`config.mk`:
```
export PLATFORM = ihp-sg13g2
export DESIGN_NAME = lcd_cmd_sequencer_flat
export DESIGN_NICKNAME = d
export VERILOG_FILES = /design/src/rtl/lcd_seq_pkg.sv /design/src/rtl/lcd_cmd_sequencer_if.sv /design/src/rtl/lcd_delay_timer.sv /design/src/rtl/lcd_cmd_sequencer.sv /design/src/flat_wrapper.sv
export SDC_FILE = /design/constraint.sdc
export NUM_CORES = 1
export LEC_CHECK = 0
export BUFFER_PORTS_ARGS = -buffer_cell sg13g2_buf_2
export CORE_UTILIZATION = 30
export CTS_BUF_LIST = sg13g2_buf_4 sg13g2_buf_8 sg13g2_buf_16
export DETAILED_ROUTE_END_ITERATION = 8
export MAX_ROUTING_LAYER = Metal4
export PLACE_DENSITY = 0.43
export SYNTH_ARGS = -nofsm -noshare
export SYNTH_HDL_FRONTEND = slang
export SYNTH_SLANG_ARGS = --single-unit
```
`constraint.sdc`:
```
create_clock -name clk -period 2.32 [get_ports clk]
set_clock_uncertainty 0.1 [all_clocks]
set_input_delay 0.348 -clock clk [delete_from_list [all_inputs] [get_ports clk]]
set_output_delay 0.348 -clock clk [all_outputs]
set_load 0.05 [all_outputs]
```
`src/rtl/lcd_seq_pkg.sv`:
```
// Shared state encoding, init nibbles and command constants for the LCD command sequencer.
package lcd_seq_pkg;

  typedef logic [4:0] state_t;

  localparam state_t PWR_WAIT = 5'd0;
  localparam state_t IE1      = 5'd1;
  localparam state_t IE2      = 5'd2;
  localparam state_t IE3      = 5'd3;
  localparam state_t IE4      = 5'd4;
  localparam state_t IW1      = 5'd5;
  localparam state_t IW2      = 5'd6;
  localparam state_t IW3      = 5'd7;
  localparam state_t IW4      = 5'd8;
  localparam state_t IDLE     = 5'd9;
  localparam state_t SU_H     = 5'd10;
  localparam state_t PE_H     = 5'd11;
  localparam state_t GAP      = 5'd12;
  localparam state_t SU_L     = 5'd13;
  localparam state_t PE_L     = 5'd14;
  localparam state_t EXEC     = 5'd15;

  // Element [k] is the nibble strobed in IE(k+1).
  localparam logic [3:0][3:0] INIT_NIBBLE = {4'd2, 4'd3, 4'd3, 4'd3};

  localparam logic [7:0] LCD_CLR  = 8'h01;
  localparam logic [7:0] LCD_HOME = 8'h02;

  // Clear/Home (and 0x03, which the controller also treats as Home) need the long execute wait.
  function automatic logic is_long_cmd(input logic rs, input logic [7:0] data);
    return !rs && (data == LCD_CLR || data == LCD_HOME || data == 8'h03);
  endfunction

endpackage

```
`src/rtl/lcd_cmd_sequencer_if.sv`:
```
// Byte command port between the display-content FSM and the LCD sequencer.
interface lcd_cmd_sequencer_if;
  logic       cmd_valid;
  logic       cmd_ready;
  logic       cmd_rs;
  logic [7:0] cmd_data;

  modport master (output cmd_valid, output cmd_rs, output cmd_data, input cmd_ready);
  modport slave  (input cmd_valid, input cmd_rs, input cmd_data, output cmd_ready);
endinterface

```
`src/rtl/lcd_delay_timer.sv`:
```
// Down-counter for state durations: load N on entry, tick while the count is 1.
module lcd_delay_timer #(
  parameter int unsigned CNT_W   = 20,
  parameter int unsigned RST_VAL = 1
) (
  input  logic             clk,
  input  logic             reset,
  input  logic             load,
  input  logic [CNT_W-1:0] load_val,
  output logic             tick
);

  logic [CNT_W-1:0] cnt_q, cnt_d;

  // Holds at 1 when nothing reloads it (IDLE), so it can never wrap through zero.
  always_comb begin
    cnt_d = cnt_q;
    if (load) begin
      cnt_d = load_val;
    end else if (cnt_q > CNT_W'(1)) begin
      cnt_d = cnt_q - CNT_W'(1);
    end
  end

  always_ff @(posedge clk or posedge reset) begin
    if (reset) begin
      cnt_q <= CNT_W'(RST_VAL);
    end else begin
      cnt_q <= cnt_d;
    end
  end

  assign tick = (cnt_q == CNT_W'(1));

endmodule

```
`src/rtl/lcd_cmd_sequencer.sv`:
```
// HD44780 4-bit power-on sequencer plus byte command/data writer with internal delay timing.
module lcd_cmd_sequencer
  import lcd_seq_pkg::*;
#(
  parameter int unsigned CNT_W   = 20,
  parameter int unsigned T_PWRON = 750000,
  parameter int unsigned T_PULSE = 12,
  parameter int unsigned T_SETUP = 2,
  parameter int unsigned T_GAP   = 50,
  parameter int unsigned T_INIT1 = 205000,
  parameter int unsigned T_INIT2 = 5000,
  parameter int unsigned T_INIT3 = 2000,
  parameter int unsigned T_CMD   = 2000,
  parameter int unsigned T_CLR   = 82000
) (
  input  logic                      clk,
  input  logic                      reset,
  lcd_cmd_sequencer_if.slave        cmd,
  output logic                      init_done,
  output logic                      lcd_e,
  output logic                      lcd_rs,
  output logic                      lcd_rw,
  output logic [3:0]                lcd_d
);

  localparam logic [CNT_W-1:0] T_PULSE_C = CNT_W'(T_PULSE);
  localparam logic [CNT_W-1:0] T_SETUP_C = CNT_W'(T_SETUP);
  localparam logic [CNT_W-1:0] T_GAP_C   = CNT_W'(T_GAP);
  localparam logic [CNT_W-1:0] T_INIT1_C = CNT_W'(T_INIT1);
  localparam logic [CNT_W-1:0] T_INIT2_C = CNT_W'(T_INIT2);
  localparam logic [CNT_W-1:0] T_INIT3_C = CNT_W'(T_INIT3);
  localparam logic [CNT_W-1:0] T_CMD_C   = CNT_W'(T_CMD);
  localparam logic [CNT_W-1:0] T_CLR_C   = CNT_W'(T_CLR);
  localparam logic [CNT_W-1:0] T_PWRON_C = CNT_W'(T_PWRON);

  state_t           state_q, state_d;
  logic             rs_lat_q, rs_lat_d;
  logic [7:0]       data_lat_q, data_lat_d;
  logic             e_q, e_d;
  logic             rs_q, rs_d;
  logic [3:0]       d_q, d_d;
  logic             ready_q, ready_d;
  logic             init_done_q, init_done_d;
  logic             load;
  logic [CNT_W-1:0] load_val;
  logic             tick;

  lcd_delay_timer #(
    .CNT_W   (CNT_W),
    .RST_VAL (T_PWRON)
  ) u_timer (
    .clk      (clk),
    .reset    (reset),
    .load     (load),
    .load_val (load_val),
    .tick     (tick)
  );

  always_comb begin
    state_d    = state_q;
    load       = 1'b0;
    load_val   = '0;
    rs_lat_d   = rs_lat_q;
    data_lat_d = data_lat_q;
    case (state_q)
      PWR_WAIT: if (tick) begin state_d = IE1;  load = 1'b1; load_val = T_PULSE_C; end
      IE1:      if (tick) begin state_d = IW1;  load = 1'b1; load_val = T_INIT1_C; end
      IW1:      if (tick) begin state_d = IE2;  load = 1'b1; load_val = T_PULSE_C; end
      IE2:      if (tick) begin state_d = IW2;  load = 1'b1; load_val = T_INIT2_C; end
      IW2:      if (tick) begin state_d = IE3;  load = 1'b1; load_val = T_PULSE_C; end
      IE3:      if (tick) begin state_d = IW3;  load = 1'b1; load_val = T_INIT3_C; end
      IW3:      if (tick) begin state_d = IE4;  load = 1'b1; load_val = T_PULSE_C; end
      IE4:      if (tick) begin state_d = IW4;  load = 1'b1; load_val = T_INIT3_C; end
      IW4:      if (tick) state_d = IDLE;
      IDLE: begin
        if (cmd.cmd_valid) begin
          state_d    = SU_H;
          load       = 1'b1;
          load_val   = T_SETUP_C;
          rs_lat_d   = cmd.cmd_rs;
          data_lat_d = cmd.cmd_data;
        end
      end
      SU_H:     if (tick) begin state_d = PE_H; load = 1'b1; load_val = T_PULSE_C; end
      PE_H:     if (tick) begin state_d = GAP;  load = 1'b1; load_val = T_GAP_C;   end
      GAP:      if (tick) begin state_d = SU_L; load = 1'b1; load_val = T_SETUP_C; end
      SU_L:     if (tick) begin state_d = PE_L; load = 1'b1; load_val = T_PULSE_C; end
      PE_L: begin
        if (tick) begin
          state_d  = EXEC;
          load     = 1'b1;
          load_val = is_long_cmd(rs_lat_q, data_lat_q) ? T_CLR_C : T_CMD_C;
        end
      end
      EXEC:     if (tick) state_d = IDLE;
      default: begin
        state_d  = PWR_WAIT;
        load     = 1'b1;
        load_val = T_PWRON_C;
      end
    endcase
  end

  // Outputs are decoded from the next state so they register on the edge entering it.
  always_comb begin
    e_d         = 1'b0;
    rs_d        = 1'b0;
    d_d         = 4'd0;
    ready_d     = (state_d == IDLE);
    init_done_d = init_done_q | (state_d == IDLE);
    case (state_d)
      IE1:  begin e_d = 1'b1; d_d = INIT_NIBBLE[0]; end
      IE2:  begin e_d = 1'b1; d_d = INIT_NIBBLE[1]; end
      IE3:  begin e_d = 1'b1; d_d = INIT_NIBBLE[2]; end
      IE4:  begin e_d = 1'b1; d_d = INIT_NIBBLE[3]; end
      SU_H: begin rs_d = rs_lat_d; d_d = data_lat_d[7:4]; end
      PE_H: begin rs_d = rs_lat_d; d_d = data_lat_d[7:4]; e_d = 1'b1; end
      SU_L: begin rs_d = rs_lat_d; d_d = data_lat_d[3:0]; end
      PE_L: begin rs_d = rs_lat_d; d_d = data_lat_d[3:0]; e_d = 1'b1; end
      default: ;
    endcase
  end

  always_ff @(posedge clk or posedge reset) begin
    if (reset) begin
      state_q     <= PWR_WAIT;
      rs_lat_q    <= 1'b0;
      data_lat_q  <= 8'd0;
      e_q         <= 1'b0;
      rs_q        <= 1'b0;
      d_q         <= 4'd0;
      ready_q     <= 1'b0;
      init_done_q <= 1'b0;
    end else begin
      state_q     <= state_d;
      rs_lat_q    <= rs_lat_d;
      data_lat_q  <= data_lat_d;
      e_q         <= e_d;
      rs_q        <= rs_d;
      d_q         <= d_d;
      ready_q     <= ready_d;
      init_done_q <= init_done_d;
    end
  end

  assign cmd.cmd_ready = ready_q;
  assign init_done     = init_done_q;
  assign lcd_e         = e_q;
  assign lcd_rs        = rs_q;
  assign lcd_d         = d_q;
  assign lcd_rw        = 1'b0;

endmodule

```
`src/flat_wrapper.sv`:
```
// flat-port wrapper written by rule: the top's interface ports become plain ports
module lcd_cmd_sequencer_flat import lcd_seq_pkg::*;
#(
  parameter int unsigned CNT_W   = 20,
  parameter int unsigned T_PWRON = 750000,
  parameter int unsigned T_PULSE = 12,
  parameter int unsigned T_SETUP = 2,
  parameter int unsigned T_GAP   = 50,
  parameter int unsigned T_INIT1 = 205000,
  parameter int unsigned T_INIT2 = 5000,
  parameter int unsigned T_INIT3 = 2000,
  parameter int unsigned T_CMD   = 2000,
  parameter int unsigned T_CLR   = 82000
)
  (clk, reset, init_done, lcd_e, lcd_rs, lcd_rw, lcd_d, cmd_cmd_valid, cmd_cmd_rs, cmd_cmd_data, cmd_cmd_ready);
  lcd_cmd_sequencer_if cmd_i ();
  input  logic clk;
  input  logic reset;
  output logic init_done;
  output logic lcd_e;
  output logic lcd_rs;
  output logic lcd_rw;
  output logic [3:0] lcd_d;
  input wire logic [$bits(cmd_i.cmd_valid)-1:0] cmd_cmd_valid;
  input wire logic [$bits(cmd_i.cmd_rs)-1:0] cmd_cmd_rs;
  input wire logic [$bits(cmd_i.cmd_data)-1:0] cmd_cmd_data;
  output wire logic [$bits(cmd_i.cmd_ready)-1:0] cmd_cmd_ready;
  assign cmd_i.cmd_valid = cmd_cmd_valid;
  assign cmd_i.cmd_rs = cmd_cmd_rs;
  assign cmd_i.cmd_data = cmd_cmd_data;
  assign cmd_cmd_ready = cmd_i.cmd_ready;
  lcd_cmd_sequencer #(.CNT_W(CNT_W), .T_PWRON(T_PWRON), .T_PULSE(T_PULSE), .T_SETUP(T_SETUP), .T_GAP(T_GAP), .T_INIT1(T_INIT1), .T_INIT2(T_INIT2), .T_INIT3(T_INIT3), .T_CMD(T_CMD), .T_CLR(T_CLR)) u_core (.clk(clk), .reset(reset), .cmd(cmd_i), .init_done(init_done), .lcd_e(lcd_e), .lcd_rs(lcd_rs), .lcd_rw(lcd_rw), .lcd_d(lcd_d));
endmodule
```
`ihp-sg13g2_excerpts/config.mk`:
```
# Some lines of ihp-sg13g2/config.mk
# The design's config.mk overrides what is set with ?=.
export DONT_USE_CELLS += \
sg13g2_lgcp_1 \
sg13g2_sighold \
sg13g2_slgcp_1 \
sg13g2_dfrbp_2
export MIN_ROUTING_LAYER    ?= Metal2
export MAX_ROUTING_LAYER    ?= Metal5
```
`ihp-sg13g2_excerpts/tech.lef`:
```
# Some lines of ihp-sg13g2/lef/sg13g2_tech.lef
LAYER Metal2
  TYPE ROUTING ;
  DIRECTION VERTICAL ;
  PITCH 0.48 ;
  WIDTH 0.20 ;
END Metal2
LAYER Metal3
  TYPE ROUTING ;
  DIRECTION HORIZONTAL ;
  PITCH 0.42 ;
  WIDTH 0.20 ;
END Metal3
LAYER Metal4
  TYPE ROUTING ;
  DIRECTION VERTICAL ;
  PITCH 0.48 ;
  WIDTH 0.20 ;
END Metal4
LAYER Metal5
  TYPE ROUTING ;
  DIRECTION HORIZONTAL ;
  PITCH 0.42 ;
  WIDTH 0.20 ;
END Metal5
# Some lines of ihp-sg13g2/lef/sg13g2_stdcell.lef
SITE CoreSite
  CLASS CORE ;
  SIZE 0.48 BY 3.78 ;
END CoreSite
```
`ihp-sg13g2_excerpts/setRC.tcl`:
```
# Some lines of ihp-sg13g2/setRC.tcl
# Resistance in kohm and capacitance in pF, per um of wire. Final timing uses extracted values instead.
set_layer_rc -layer Metal2 -resistance 2.53519E-03 -capacitance 1.69121E-04
set_layer_rc -layer Metal3 -resistance 1.54329E-03 -capacitance 1.82832E-04
set_layer_rc -layer Metal4 -resistance 6.31424E-04 -capacitance 1.66454E-04
set_layer_rc -layer Metal5 -resistance 6.84051E-04 -capacitance 8.57431E-05
set_wire_rc -signal -resistance 2.07259E-03 -capacitance 1.73072E-04
set_wire_rc -clock -resistance 2.48603E-03 -capacitance 1.44812E-04
```
`ihp-sg13g2_excerpts/cells.lib`:
```
/* Excerpt of the cell library that the flow read, with its values unchanged. Cells: for some kinds
   of gate, the type with the most instances after synthesis of the first run. It also covers part
   of the worst setup path after synthesis of the first run. Delay tables are given for some arcs of
   that path, cut to the rows and columns near its slews and loads. The other tables are samples,
   cut to their first index points. Other cells, attributes and tables are omitted. */
/* ihp-sg13g2/lib/sg13g2_stdcell_typ_1p20V_25C.lib */
library (sg13g2_stdcell_typ_1p20V_25C) {
  delay_model : table_lookup;
  capacitive_load_unit (1,pf);
  leakage_power_unit : "1pW";
  time_unit : "1ns";
  voltage_unit : "1V";
  input_threshold_pct_fall : 50;
  input_threshold_pct_rise : 50;
  nom_temperature : 25;
  nom_voltage : 1.2;
  output_threshold_pct_fall : 50;
  output_threshold_pct_rise : 50;
  slew_lower_threshold_pct_fall : 20;
  slew_lower_threshold_pct_rise : 20;
  slew_upper_threshold_pct_fall : 80;
  slew_upper_threshold_pct_rise : 80;
  operating_conditions (sg13g2_stdcell_typ_1p20V_25C) {
    process : 1;
    temperature : 25;
    voltage : 1.2;
  }
  power_lut_template (POWER_7x7ds1) {
    variable_1 : input_transition_time;
    variable_2 : total_output_net_capacitance;
  }
  lu_table_template (TIMING_DELAY_7x7ds1) {
    variable_1 : input_net_transition;
    variable_2 : total_output_net_capacitance;
  }
  power_lut_template (passive_POWER_7x1ds1) {
    variable_1 : input_transition_time;
  }
  cell (sg13g2_a21oi_2) {
    area : 14.5152;
    pin (Y) {
      direction : "output";
      function : "!((A1*A2)+B1)";
      timing () {
        related_pin : "A1";
        timing_sense : negative_unate;
        timing_type : combinational;
        cell_fall (TIMING_DELAY_7x7ds1) {
          index_1 ("0.0186, 0.0966");
          index_2 ("0.001, 0.0468, 0.078");
          values ( \
            "0.0360945, 0.133629, 0.197825", \
            "0.0637239, 0.17566, 0.240317" \
          );
        }
      }
    }
    pin (A1) {
      direction : "input";
      capacitance : 0.00581304;
    }
    pin (A2) {
      direction : "input";
      capacitance : 0.00608028;
    }
    pin (B1) {
      direction : "input";
      capacitance : 0.00564011;
    }
  }
  cell (sg13g2_and4_1) {
    area : 14.5152;
    pin (X) {
      direction : "output";
      function : "(A*B*C*D)";
      timing () {
        related_pin : "C";
        timing_sense : positive_unate;
        timing_type : combinational;
        cell_rise (TIMING_DELAY_7x7ds1) {
          index_1 ("0.0186, 0.0966");
          index_2 ("0.001, 0.0234");
          values ( \
            "0.135677, 0.218892", \
            "0.163985, 0.247489" \
          );
        }
      }
    }
    pin (A) {
      direction : "input";
      capacitance : 0.00236977;
    }
    pin (B) {
      direction : "input";
      capacitance : 0.00249579;
    }
    pin (C) {
      direction : "input";
      capacitance : 0.00249119;
    }
    pin (D) {
      direction : "input";
      capacitance : 0.00249915;
    }
  }
  cell (sg13g2_buf_8) {
    area : 23.5872;
    pin (X) {
      direction : "output";
      function : "A";
      timing () {
        related_pin : "A";
        timing_sense : positive_unate;
        timing_type : combinational;
        cell_rise (TIMING_DELAY_7x7ds1) {
          index_1 ("0.0186, 0.0966");
          index_2 ("0.001, 0.1872");
          values ( \
            "0.0558704, 0.128711", \
            "0.0936785, 0.167695" \
          );
        }
      }
    }
    pin (A) {
      direction : "input";
      capacitance : 0.00856578;
    }
  }
  cell (sg13g2_dfrbpq_1) {
    area : 48.9888;
    cell_leakage_power : 510.516;
    pin (Q) {
      direction : "output";
      function : "IQ";
      timing () {
        related_pin : "CLK";
        timing_sense : non_unate;
        timing_type : rising_edge;
        cell_rise (TIMING_DELAY_7x7ds1) {
          index_1 ("0.0186, 0.0966");
          index_2 ("0.001, 0.0234");
          values ( \
            "0.156312, 0.221556", \
            "0.193883, 0.259702" \
          );
        }
      }
    }
    pin (CLK) {
      direction : "input";
      capacitance : 0.00276968;
      internal_power () {
        rise_power (passive_POWER_7x1ds1) {
          index_1 ("0.0186, 0.0966, 0.174");
          values ( \
            "0.0110468, 0.0106605, 0.0106869" \
          );
        }
      }
    }
    pin (D) {
      direction : "input";
      capacitance : 0.00141962;
    }
    pin (RESET_B) {
      direction : "input";
      capacitance : 0.00508666;
    }
    ff (IQ,IQN) {
      clear : "RESET_B'";
      clocked_on : "CLK";
      next_state : "D";
    }
  }
  cell (sg13g2_nand2_1) {
    area : 7.2576;
    cell_leakage_power : 81.2456;
    pin (Y) {
      direction : "output";
      function : "!(A*B)";
    }
    pin (A) {
      direction : "input";
      capacitance : 0.00288593;
    }
    pin (B) {
      direction : "input";
      capacitance : 0.00297812;
    }
  }
  cell (sg13g2_nand4_1) {
    area : 10.8864;
    pin (Y) {
      direction : "output";
      function : "!(A*B*C*D)";
      timing () {
        related_pin : "B";
        timing_sense : negative_unate;
        timing_type : combinational;
        cell_fall (TIMING_DELAY_7x7ds1) {
          index_1 ("0.0186, 0.0966");
          index_2 ("0.001, 0.0234, 0.039");
          values ( \
            "0.0712232, 0.249198, 0.371532", \
            "0.0971045, 0.281225, 0.404159" \
          );
        }
      }
    }
    pin (A) {
      direction : "input";
      capacitance : 0.00287103;
    }
    pin (B) {
      direction : "input";
      capacitance : 0.00301034;
    }
    pin (C) {
      direction : "input";
      capacitance : 0.00302907;
    }
    pin (D) {
      direction : "input";
      capacitance : 0.00299934;
    }
  }
  cell (sg13g2_nor2_1) {
    area : 7.2576;
    cell_leakage_power : 82.9235;
    pin (Y) {
      direction : "output";
      function : "!(A+B)";
    }
    pin (A) {
      direction : "input";
      capacitance : 0.00304068;
    }
    pin (B) {
      direction : "input";
      capacitance : 0.00291906;
    }
  }
  cell (sg13g2_nor2b_2) {
    area : 12.7008;
    pin (Y) {
      direction : "output";
      function : "!(A+!B_N)";
      timing () {
        related_pin : "B_N";
        timing_sense : positive_unate;
        timing_type : combinational;
        cell_rise (TIMING_DELAY_7x7ds1) {
          index_1 ("0.0186, 0.0966, 0.174");
          index_2 ("0.001, 0.0468, 0.078");
          values ( \
            "0.0785573, 0.213982, 0.30378", \
            "0.116584, 0.252127, 0.34221", \
            "0.14183, 0.278166, 0.368214" \
          );
        }
      }
    }
    pin (A) {
      direction : "input";
      capacitance : 0.00567165;
    }
    pin (B_N) {
      direction : "input";
      capacitance : 0.00268047;
    }
  }
  cell (sg13g2_o21ai_1) {
    area : 9.072;
    cell_leakage_power : 126.64;
    pin (Y) {
      direction : "output";
      function : "!((A1+A2)*B1)";
      internal_power () {
        related_pin : "B1";
        rise_power (POWER_7x7ds1) {
          index_1 ("0.0186, 0.0966, 0.174");
          index_2 ("0.001, 0.0234");
          values ( \
            "0.00172614, 0.00224959", \
            "0.00156982, 0.00200902", \
            "0.00172095, 0.00186158" \
          );
        }
      }
    }
    pin (A1) {
      direction : "input";
      capacitance : 0.00337155;
    }
    pin (A2) {
      direction : "input";
      capacitance : 0.0033406;
    }
    pin (B1) {
      direction : "input";
      capacitance : 0.00320963;
    }
  }
}
```
Use of the excerpt's cells after synthesis of the first run
{"cell": "dfrbpq_1", "count": 41, "total_area_um2": 2008.5}
{"cell": "o21ai_1", "count": 31, "total_area_um2": 281.2}
{"cell": "nand2_1", "count": 25, "total_area_um2": 181.4}
{"cell": "nor2_1", "count": 24, "total_area_um2": 174.2}
{"cell": "nand4_1", "count": 9, "total_area_um2": 98.0}
{"cell": "buf_8", "count": 3, "total_area_um2": 70.8}
{"cell": "nor2b_2", "count": 3, "total_area_um2": 38.1}
{"cell": "and4_1", "count": 2, "total_area_um2": 29.0}
{"cell": "a21oi_2", "count": 1, "total_area_um2": 14.5}
{"cell": "other types (27)", "count": 149, "total_area_um2": 1667.2}
{"cell": "all cells", "count": 288, "total_area_um2": 4563.0}

Slew, load and delay along the worst setup path after synthesis of the first run
Ideal clock, no wire load.
{"block": "synth_path_start", "path_kind": "register to register", "launch_clk_at_ns": 0.0000}
{"cell": "dfrbpq_1", "pins": "CLK->Q", "edge_in_out": "rise->rise", "in_slew_ns": 0.0000, "output_load_pF": 0.0115, "arc_delay_ns": 0.1778}
{"cell": "nor2b_2", "pins": "B_N->Y", "edge_in_out": "rise->rise", "in_slew_ns": 0.0573, "output_load_pF": 0.0115, "arc_delay_ns": 0.1285}
{"cell": "and4_1", "pins": "C->X", "edge_in_out": "rise->rise", "in_slew_ns": 0.0702, "output_load_pF": 0.0039, "arc_delay_ns": 0.1650}
{"cell": "buf_4", "pins": "A->X", "edge_in_out": "rise->rise", "in_slew_ns": 0.0424, "output_load_pF": 0.0258, "arc_delay_ns": 0.1040}
{"cell": "and4_1", "pins": "A->X", "edge_in_out": "rise->rise", "in_slew_ns": 0.0435, "output_load_pF": 0.0087, "arc_delay_ns": 0.1520}
{"cell": "buf_8", "pins": "A->X", "edge_in_out": "rise->rise", "in_slew_ns": 0.0647, "output_load_pF": 0.0292, "arc_delay_ns": 0.0894}
{"cell": "buf_16", "pins": "A->X", "edge_in_out": "rise->rise", "in_slew_ns": 0.0300, "output_load_pF": 0.0407, "arc_delay_ns": 0.0694}
{"cell": "a21oi_2", "pins": "A1->Y", "edge_in_out": "rise->fall", "in_slew_ns": 0.0246, "output_load_pF": 0.0057, "arc_delay_ns": 0.0484}
{"cell": "nor4_2", "pins": "B->Y", "edge_in_out": "fall->rise", "in_slew_ns": 0.0397, "output_load_pF": 0.0031, "arc_delay_ns": 0.1259}
{"cell": "nand4_1", "pins": "B->Y", "edge_in_out": "rise->fall", "in_slew_ns": 0.0922, "output_load_pF": 0.0014, "arc_delay_ns": 0.0992}
{"block": "synth_path_end", "arrival_time_ns": 1.1594, "required_ns": 2.0865, "setup_slack_ns": 0.9271}

==> results of run 1 <==
## per-layer routing
metal   up-vias  track usage [%]  wire length [µm]
Metal4        0                0                79
Metal2      970             12.5              4730
Metal5        -                -                 0
Metal3       10             8.62              4150
Metal1     1115                -                 -
## metrics by stage
| stage | setup slack, ns | util, % | power, mW |
|---|---|---|---|
| 6_report | 0.395 | 32.6 | 1.28 |
| 3_3_place_gp | 0.475 | 31.5 | 0.965 |
| 5_1_grt | 0.244 | 32.6 | 1.32 |
| 4_1_cts | 0.412 | 32.6 | 1.29 |
| 3_5_place_dp | 0.437 | 31.5 | 0.965 |
| 2_1_floorplan | 0.927 | - | 0.953 |
## worst min path at each step
stage	start	endpoint
after global placement	u_core.init_done	u_core.init_done
after global routing	cmd_cmd_data[5]	u_core.data_lat_q[5]
after floorplan	u_core.u_timer.cnt_q[11]	u_core.u_timer.cnt_q[11]
final	u_core.init_done	u_core.init_done
after CTS	u_core.init_done	u_core.init_done
after detailed placement	u_core.init_done	u_core.init_done
## worst register-to-register path: stages, from the launching register on
cell and delay, ns:
dfrbpq_1 0.21, nand2_2 0.10, nor4_2 0.30, nand4_1 0.47, buf_1 0.20, buf_1 0.16, nor2_1 0.08, a21o_1 0.09
a21o_1 0.10
## cells in the mapped netlist, drive strengths merged
cell type | count | area (µm²)
a21o | 6 | 76.2
a21oi | 13 | 123
a22oi | 7 | 75.9
and2 | 4 | 36.3
and3 | 1 | 12.7
and4 | 2 | 29.0
buf | 15 | 236
dfrbpq | 41 | 2010
inv | 14 | 79.8
mux2 | 11 | 201
nand2 | 26 | 192
nand2b | 12 | 109
nand3 | 19 | 172
nand3b | 2 | 25.4
nand4 | 9 | 98.0
nor2 | 24 | 174
nor2b | 9 | 92.5
nor3 | 10 | 90.7
nor4 | 8 | 131
o21ai | 31 | 281
or2 | 4 | 36.3
or3 | 1 | 12.7
or4 | 1 | 14.5
tielo | 1 | 7.26
xnor2 | 13 | 189
xor2 | 4 | 58.1
## cells by family after synthesis
group | after synthesis | share of synthesized area (%)
other | 1 | 0.159
and+or+nand+nor | 132 | 26.9
AOI/OAI and AO/OA | 57 | 12.2
buffers and inverters | 29 | 6.92
muxes | 11 | 4.41
DFF | 41 | 44.0
xor gates and xnor gates | 17 | 5.41
## flip-flops by register name, indices dropped and copies added (netlist names)
name                  cells
u_core.data_lat_q         8
u_core.u_timer.cnt_q     20
u_core.lcd_e              1
u_core.rs_lat_q           1
u_core.state_q            4
u_core.lcd_rs             1
u_core.lcd_d              4
u_core.cmd.cmd_ready      1
u_core.init_done          1
## area by class of cell
cell class | count | area share (%)
timing repair buffer | 44 | 7.33
sequential | 41 | 41.4
clock buffer | 9 | 2.69
clock inverter | 7 | 0.785
inverter | 14 | 1.65
tie | 1 | 0.150
multi-input combinational | 217 | 46.0
## power breakdown
part	internal (mW)	switching, mW	total [mW]
logic	0.00700	0.0137	0.0207
clock network	0.152	0.178	0.330
registers	0.931	0	0.931
total	1.09	0.191	1.28
==> results.sh, run 1 <==
export IMPL_grt_max_degree=9
export IMPL_htreeDepth=3
export IMPL_mostFrequentLayoutCells="dfrbpq_1 (41), o21ai_1 (31), nand2_1 (25)"
export IMPL_via_per_inst=6.29
export IMPL_route_vias_total=2095
export IMPL_die_x_um=158
export IMPL_slew_headroom_pct=78.5
export IMPL_ios=21
export IMPL_p_leak_nw=640
export IMPL_dp_cells=317
export IMPL_cp_depth=8
export IMPL_ys_types=36
export IMPL_hpwlAfterDp_um=6740
export IMPL_regArea_um2=2010
export IMPL_crit_fanout=8
export IMPL_hold_viol=0
export IMPL_crit_path_max_incr_delay_ns=0.47
export IMPL_cts_resized=0
export IMPL_numCtsBuffers=9
export IMPL_synthesis_nets=300
export IMPL_vdd_ir_drop_max_mv=6.68
export IMPL_drv_fanout=0
export IMPL_root_buffer="buf_4"
export IMPL_synthCells=288
export IMPL_min_delay_path_depth=1
export IMPL_wire_per_inst_um=26.9
export IMPL_drtIter0Drc=93
export IMPL_ant_nets=0
export IMPL_ys_warn_count=1
export IMPL_grt_usage_pct=7.17
export IMPL_finalCritPeriodShare_pct=83.0
export IMPL_path_cells="nand2_2 > nor4_2 > nand4_1 > buf_1 > buf_1 > nor2_1 > a21o_1 > a21o_1"
export IMPL_reg2regPathDepth=8
export IMPL_drt_first_pass_iters=4
export IMPL_status="completed"
export IMPL_num_rows=32
export IMPL_n_antenna_cell=0
export IMPL_synth_area_um2=4560
export IMPL_cp_arrival_ns=1.94
export IMPL_clk_latency_ns=0.23
export IMPL_hold_buffers=0
export IMPL_multiInputGateArea_um2=2230
export IMPL_critical_path_top_delay_family="simple AND/OR/NAND/NOR gates"
export IMPL_start_util_pct=30.7
export IMPL_tap_cells=0
export IMPL_r2r_end="u_core.init_done"
export IMPL_cp_end_kind="flop"
export IMPL_cts_setup_buffers=0
export IMPL_fill_cells=1006
export IMPL_finalSetupViolCount=0
export IMPL_startpoint="u_core.u_timer.cnt_q[4]"
export IMPL_core_area_um2=14900
export IMPL_rsz0062_at_grt="no"
export IMPL_crit_type="reg2reg"
export IMPL_nets=340
export IMPL_place_area_um2=4680
export IMPL_drv_slew=0
export IMPL_cts_tree="built"
export IMPL_max_slew_worst_pin_slew_ns=0.539
export IMPL_syn2layout_area_growth_pct=6.32
export IMPL_required_ns=2.34
export IMPL_worst_r2r_startpoint="u_core.u_timer.cnt_q[4]"
export IMPL_ys_seq_area_share_pct=44.0
export IMPL_numClockSinks=41
export IMPL_grt_pass1_wl_um=14600
export IMPL_max_cap_violations=0
export IMPL_globalplace_congestion=0.544
export IMPL_worstSetupStartpointType="flop"
export IMPL_grt_pass1_vias=2322
export IMPL_slowest_stage="nand4_1"
export IMPL_cts_buffer_depth=2
export IMPL_path_buf_inv=2
export IMPL_drive_above_1_share_pct=12.3
export IMPL_ys_ff_latch=41
export IMPL_p_per_area_nw_per_um2=264
export IMPL_maxClockFrequency_mhz=519
export IMPL_die_h_um=158
export IMPL_period_needed_ns=1.93
export IMPL_overflow=0
export IMPL_postLayoutCellArea_um2=4850
export IMPL_dieArea_um2=25100
export IMPL_routed_wl_um=8960
export IMPL_crit_end="u_core.init_done"
export IMPL_port_buffers=19
export IMPL_hold_ws_ns=0.188
export IMPL_avgSynthCellArea_um2=15.8
export IMPL_holdCritPathClass="reg2reg"
export IMPL_fin_cells=333
export IMPL_path_clk_slew_ns=0.05
export IMPL_final_common_cell="dfrbpq_1"
export IMPL_reg2reg_slack_ns=0.39
export IMPL_antenna_found_initial=0
export IMPL_timing_setup_tns_ns=0
export IMPL_route_detailed_drc=0
Note: power is estimated with default switching activity, not from simulation.
==> run 2, diff against run 1 <==
ABC_AREA = 1   (was default)
clock period = 1.85 ns   (was 2.32 ns; I/O delays follow)
==> results.sh, run 2 <==
export IMPL_path_buf_inv=3
export IMPL_p_comb_share_pct=1.6
export IMPL_timing_setup_tns_ns=0
export IMPL_num_rows=31
export IMPL_route_vias_total=2263
export IMPL_clk_latency_ns=0.24
export IMPL_rsz0062_at_grt="no"
export IMPL_root_buffer="buf_4"
export IMPL_max_slew_worst_pin_slew_ns=0.286
export IMPL_htreeDepth=3
export IMPL_p_switching_mw=0.243
export IMPL_holdCritPathClass="in2reg"
export IMPL_ys_ff_latch=41
export IMPL_crit_type="reg2reg"
export IMPL_numCtsBuffers=9
export IMPL_p_int_mw=1.34
export IMPL_synth_commonest_cells="nand2_1 (56), nor2_1 (56), inv_1 (49)"
export IMPL_yosys_area_top_type_share_pct=45.0
export IMPL_core_area_um2=14200
export IMPL_vdd_ir_drop_max_mv=3.55
export IMPL_ant_nets=0
export IMPL_crit_fanout=7
export IMPL_synth_area_mux_share_pct=2.85
export IMPL_nets=401
export IMPL_ys_warn_count=1
export IMPL_p_leak_nw=593
export IMPL_sw_frac_of_total_pct=15.4
export IMPL_die_x_um=157
export IMPL_crit_top_cell="nand2_2"
export IMPL_period_needed_ns=1.68
export IMPL_synthSimpleGateAreaFrac_pct=33.2
export IMPL_reg2reg_slack_ns=0.17
export IMPL_path_clk_slew_ns=0.05
export IMPL_grt_util_metal2_pct=13.0
export IMPL_synthTopCellsByArea="dfrbpq_1 (45%), nand2_1 (9.1%), nor2_1 (9.1%)"
export IMPL_worstSetupStartpointType="flop"
export IMPL_start_util_pct=31.3
export IMPL_antenna_found_initial=0
export IMPL_grt_pass1_vias=2368
export IMPL_largest_registers="u_core.u_timer.cnt_q x20, u_core.data_lat_q x8"
export IMPL_grt_max_degree=9
export IMPL_crit_path_max_incr_delay_ns=0.21
export IMPL_drv_slew=0
export IMPL_p_seq_share_pct=72.0
export IMPL_grt_pass1_wl_um=14600
export IMPL_setup_ws_ns=0.166
export IMPL_busiest_layer="Metal2"
export IMPL_ys_types=28
export IMPL_drv_fanout=0
export IMPL_cts_buffer_depth=2
export IMPL_numClockSinks=41
export IMPL_yosys_area_share_xor_xnor_pct=2.28
export IMPL_largest_reg_flops=20
export IMPL_cp_end_kind="flop"
export IMPL_grt_util_metal4_pct=0
export IMPL_dieArea_um2=24600
export IMPL_dp_slack_ns=0.103
export IMPL_drt_first_pass_iters=4
export IMPL_avgSynthCellArea_um2=13.2
export IMPL_finalSetupViolCount=0
export IMPL_routed_wl_um=8930
export IMPL_wire_per_inst_um=22.7
export IMPL_ys_seq_area_share_pct=45.0
export IMPL_max_cap_violations=0
export IMPL_synthesis_nets=349
export IMPL_synth_area_um2=4460
export IMPL_finalCritPeriodShare_pct=91.0
export IMPL_top_register="u_core.u_timer.cnt_q"
export IMPL_power_frac_clock_pct=26.4
export IMPL_required_ns=1.85
export IMPL_slew_headroom_pct=88.6
export IMPL_critical_path_top_delay_family="simple AND/OR/NAND/NOR gates"
export IMPL_globalplace_congestion=0.598
export IMPL_synthCells=337
export IMPL_cts_tree="built"
export IMPL_tap_cells=0
export IMPL_hold_viol=0
export IMPL_synth_compound_area_share_pct=9.19
export IMPL_syn2layout_area_growth_pct=11.8
export IMPL_hold_buffers=0
export IMPL_synth_largest_area_cell="dfrbpq_1"
export IMPL_route_detailed_drc=0
export IMPL_place_area_um2=4780
export IMPL_postLayoutCellArea_um2=4990
export IMPL_mostFrequentLayoutCells="inv_1 (56), nor2_1 (56), nand2_1 (56)"
export IMPL_port_buffers=19
export IMPL_p_per_area_nw_per_um2=318
export IMPL_maxClockFrequency_mhz=594
export IMPL_overflow=0
export IMPL_synth_comb_area_leader="simple AND/OR/NAND/NOR gates"
export IMPL_ios=21
export IMPL_status="completed"
export IMPL_drive_above_1_share_pct=13.2
export IMPL_slowest_stage="dfrbpq_1"
export IMPL_n_antenna_cell=0
export IMPL_die_h_um=157
export IMPL_cp_arrival_ns=1.68
export IMPL_ys_flop_type="dfrbpq_1"
export IMPL_grt_usage_pct=7.37
export IMPL_via_per_inst=5.74
export IMPL_drtIter0Drc=106
export IMPL_metal3_usage_pct=8.69
export IMPL_path_cells="nand2_2 > nor2_2 > inv_2 > nor2_2 > nand2_2 > nor2_2 > nand2_2 > nor3_2 > nand4_1 > buf_1 > nand2_2 > nand2_2 > buf_4 > o21ai_1"
export IMPL_hpwlAfterDp_um=7000
==> run 2: repair_timing <==
action / 4_1_cts / 5_1_grt
resized for setup: 0 / 4
setup buffers: 0 / 2
setup endpoints to repair: 0 / 9
==> run 2: final timing paths <==
| kind | startpoint | endpoint | depth (start not counted) |
|---|---|---|---|
| worst max-delay path | u_core.u_timer.cnt_q[4] | u_core.u_timer.cnt_q[14] | 14 |
| worst min-delay path | cmd_cmd_data[4] | u_core.data_lat_q[4] | 2 |
| worst max register to register | u_core.u_timer.cnt_q[4] | u_core.u_timer.cnt_q[14] | 14 |
| worst min register to register | u_core.init_done | u_core.init_done | 1 |
| max in group asynchronous | reset | u_core.u_timer.cnt_q[0] | 4 |
| min in group asynchronous | reset | u_core.lcd_d[2] | 2 |
==> run 2: area by class of cell <==
class                           instances  area (µm²)
Clock inverter                          7        38.1
Fill cell                             959        9240
Multi-Input combinational cell        238        2130
Tie cell                                1        7.26
Timing Repair Buffer                   46         385
Clock buffer                            9         131
Sequential cell                        41        2010
Inverter                               52         288
==> run 2: metal layers <==
| metal | vias up | routed length [µm] |
|---|---|---|
| Metal5 | - | 0 |
| Metal4 | 0 | 202 |
| Metal1 | 1206 | - |
| Metal3 | 44 | 3970 |
| Metal2 | 1013 | 4750 |
==> run 2: through the flow <==
step           std cells  power, mW  util, %  hold slack, ns
6_report             394       1.58     35.0           0.153
5_1_grt              394       1.64     35.0           0.124
4_1_cts              392       1.60     34.8           0.139
3_5_place_dp         376       1.18     33.6           0.198
3_3_place_gp         376       1.18     33.6           0.196
2_1_floorplan        337       1.17        -           0.203
==> run 2: power groups by stage <==
stage | clock (mW) | sequential [mW] | combinational (mW)
finish | 0.418 | 1.14 | 0.0247
global route | 0.476 | 1.14 | 0.0276
CTS | 0.437 | 1.14 | 0.0255
detailed placement | 0 | 1.16 | 0.0254
global placement | 0 | 1.16 | 0.0252
floorplan | 0 | 1.16 | 0.0108
==> run 2: logic make-up (layout without fill, tap and decap cells) <==
group	Yosys count	count (layout)
AO/OA/AOI/OAI	44	44
XOR/XNOR	7	7
buffers and inverters	57	114
flip-flops	41	41
multiplexers	7	7
other	1	1
AND/OR/NAND/NOR	180	180
==> run 3, diff against run 2 <==
ABC_AREA = default   (was 1)
CTS_BUF_LIST = sg13g2_buf_16   (was sg13g2_buf_4 sg13g2_buf_8 sg13g2_buf_16)
==> results.sh, run 3 (same netlist as run 1, synthesis figures left out) <==
export IMPL_finalSetupViolCount=0
export IMPL_p_int_mw=1.90
export IMPL_dieArea_um2=25100
export IMPL_maxClockFrequency_mhz=623
export IMPL_hpwlAfterDp_um=6750
export IMPL_numCtsBuffers=9
export IMPL_reg2reg_slack_ns=0.24
export IMPL_drv_slew=0
export IMPL_wire_per_inst_um=25.8
export IMPL_mostFrequentLayoutCells="dfrbpq_1 (41), o21ai_1 (31), buf_1 (30)"
export IMPL_start_util_pct=30.7
export IMPL_syn2layout_area_growth_pct=14.4
export IMPL_globalplace_congestion=0.544
export IMPL_via_per_inst=6.28
export IMPL_required_ns=1.80
export IMPL_nets=348
export IMPL_drive_above_1_share_pct=12.6
export IMPL_crit_type="reg2reg"
export IMPL_die_h_um=158
export IMPL_num_rows=32
export IMPL_core_area_um2=14900
export IMPL_worstSetupStartpointType="flop"
export IMPL_route_vias_total=2141
export IMPL_largest_registers="u_core.u_timer.cnt_q x20, u_core.data_lat_q x8"
export IMPL_port_buffers=19
export IMPL_cts_resized=0
export IMPL_power_frac_clock_pct=46.1
export IMPL_largest_reg_flops=20
export IMPL_routed_wl_um=8810
export IMPL_slew_headroom_pct=81.3
export IMPL_tap_cells=0
export IMPL_drv_fanout=0
export IMPL_clk_latency_ns=0.16
export IMPL_sw_frac_of_total_pct=14.6
export IMPL_hold_buffers=0
export IMPL_path_clk_slew_ns=0.02
export IMPL_drt_first_pass_iters=4
export IMPL_crit_fanout=8
export IMPL_grt_usage_pct=7.15
export IMPL_numClockSinks=41
export IMPL_n_antenna_cell=0
export IMPL_cts_tree="built"
export IMPL_top_register="u_core.u_timer.cnt_q"
export IMPL_route_detailed_drc=0
export IMPL_vdd_ir_drop_max_mv=10.0
export IMPL_cts_buffer_depth=2
export IMPL_htreeDepth=3
export IMPL_p_seq_share_pct=52.8
export IMPL_ant_nets=0
export IMPL_max_slew_worst_pin_slew_ns=0.468
export IMPL_cp_arrival_ns=1.55
export IMPL_multiInputGateArea_um2=2230
export IMPL_period_needed_ns=1.61
export IMPL_cts_setup_buffers=0
export IMPL_die_x_um=158
export IMPL_fin_cells=341
export IMPL_p_leak_nw=629
export IMPL_root_buffer="buf_16"
export IMPL_fill_cells=966
export IMPL_finalCritPeriodShare_pct=86.8
export IMPL_regArea_um2=2010
export IMPL_p_comb_share_pct=1.2
export IMPL_timing_setup_tns_ns=0
export IMPL_hold_viol=0
export IMPL_rsz0062_at_grt="no"
export IMPL_p_switching_mw=0.325
export IMPL_ios=21
export IMPL_overflow=0
export IMPL_grt_pass1_wl_um=14400
export IMPL_drtIter0Drc=109
export IMPL_p_per_area_nw_per_um2=427
export IMPL_grt_pass1_vias=2310
export IMPL_status="completed"
export IMPL_final_common_cell="dfrbpq_1"
export IMPL_cp_end_kind="flop"
export IMPL_antenna_found_initial=0
export IMPL_holdCritPathClass="reg2reg"
export IMPL_grt_max_degree=9
export IMPL_max_cap_violations=0
export IMPL_dp_cells=325
run 3: cell count changes in the layout (fill, tap and decap cells not counted), sizes merged, moves of 5 or more:
| cell | before | now |
|---|---|---|
| buf | 55 | 61 |
| nor2 | 60 | 24 |
| inv | 59 | 21 |
| xnor2 | 5 | 13 |
| a22oi | 1 | 7 |
| nand2 | 63 | 26 |
| o21ai | 25 | 31 |
| a21o | 1 | 6 |
| nand4 | 4 | 9 |
run 3: cell type report:
| class | instances | share of cell area (%) |
|---|---|---|
| Tie cell | 1 | 0.139 |
| Clock inverter | 7 | 0.730 |
| Multi-Input combinational cell | 217 | 42.8 |
| Timing Repair Buffer | 52 | 8.55 |
| Clock buffer | 9 | 7.82 |
| Inverter | 14 | 1.53 |
| Sequential cell | 41 | 38.5 |
run 3: routing by layer:
layer   global-route usage (%)  vias up  wire (µm)
Metal5                       -        -          0
Metal2                    12.6      987       4430
Metal4                       0        0        179
Metal3                    8.48       24       4210
Metal1                       -     1130          -
run 3: per-stage QoR:
step | setup WS (ns) | hold slack, ns | cell area (µm²) | util [%] | power, mW
4_1_cts | 0.217 | 0.184 | 5220 | 35.1 | 2.24
6_report | 0.244 | 0.180 | 5220 | 35.1 | 2.23
5_1_grt | 0.0776 | 0.193 | 5220 | 35.1 | 2.29
3_5_place_dp | 0.244 | 0.177 | 4770 | 32.1 | 1.21
2_1_floorplan | 0.457 | 0.183 | 4560 | - | 1.20
3_3_place_gp | 0.322 | 0.173 | 4770 | 32.1 | 1.21
run 3: worst paths after layout:
path,startpoint,endpoint,depth (start not counted)
max,u_core.u_timer.cnt_q[0],u_core.u_timer.cnt_q[7],7
min,u_core.init_done,u_core.init_done,1
max reg2reg,u_core.u_timer.cnt_q[0],u_core.u_timer.cnt_q[7],7
min reg2reg,u_core.init_done,u_core.init_done,1
max in group asynchronous,reset,u_core.data_lat_q[1],4
min in group asynchronous,reset,u_core.u_timer.cnt_q[13],2
run 3: worst max-delay path: stages, from the launching register on:
cell	delay (ns)
dfrbpq_1	0.23
inv_1	0.05
nor4_1	0.26
nand4_1	0.20
buf_1	0.18
o21ai_1	0.12
nor2b_2	0.23
or2_1	0.12
run 3: power groups by stage:
stage | sequential, mW | combinational, mW | clock, mW
after floorplan | 1.18 | 0.0118 | 0
after global placement | 1.18 | 0.0269 | 0
after detailed placement | 1.18 | 0.0269 | 0
after CTS | 1.17 | 0.0270 | 1.04
after global routing | 1.17 | 0.0296 | 1.08
final | 1.17 | 0.0261 | 1.03
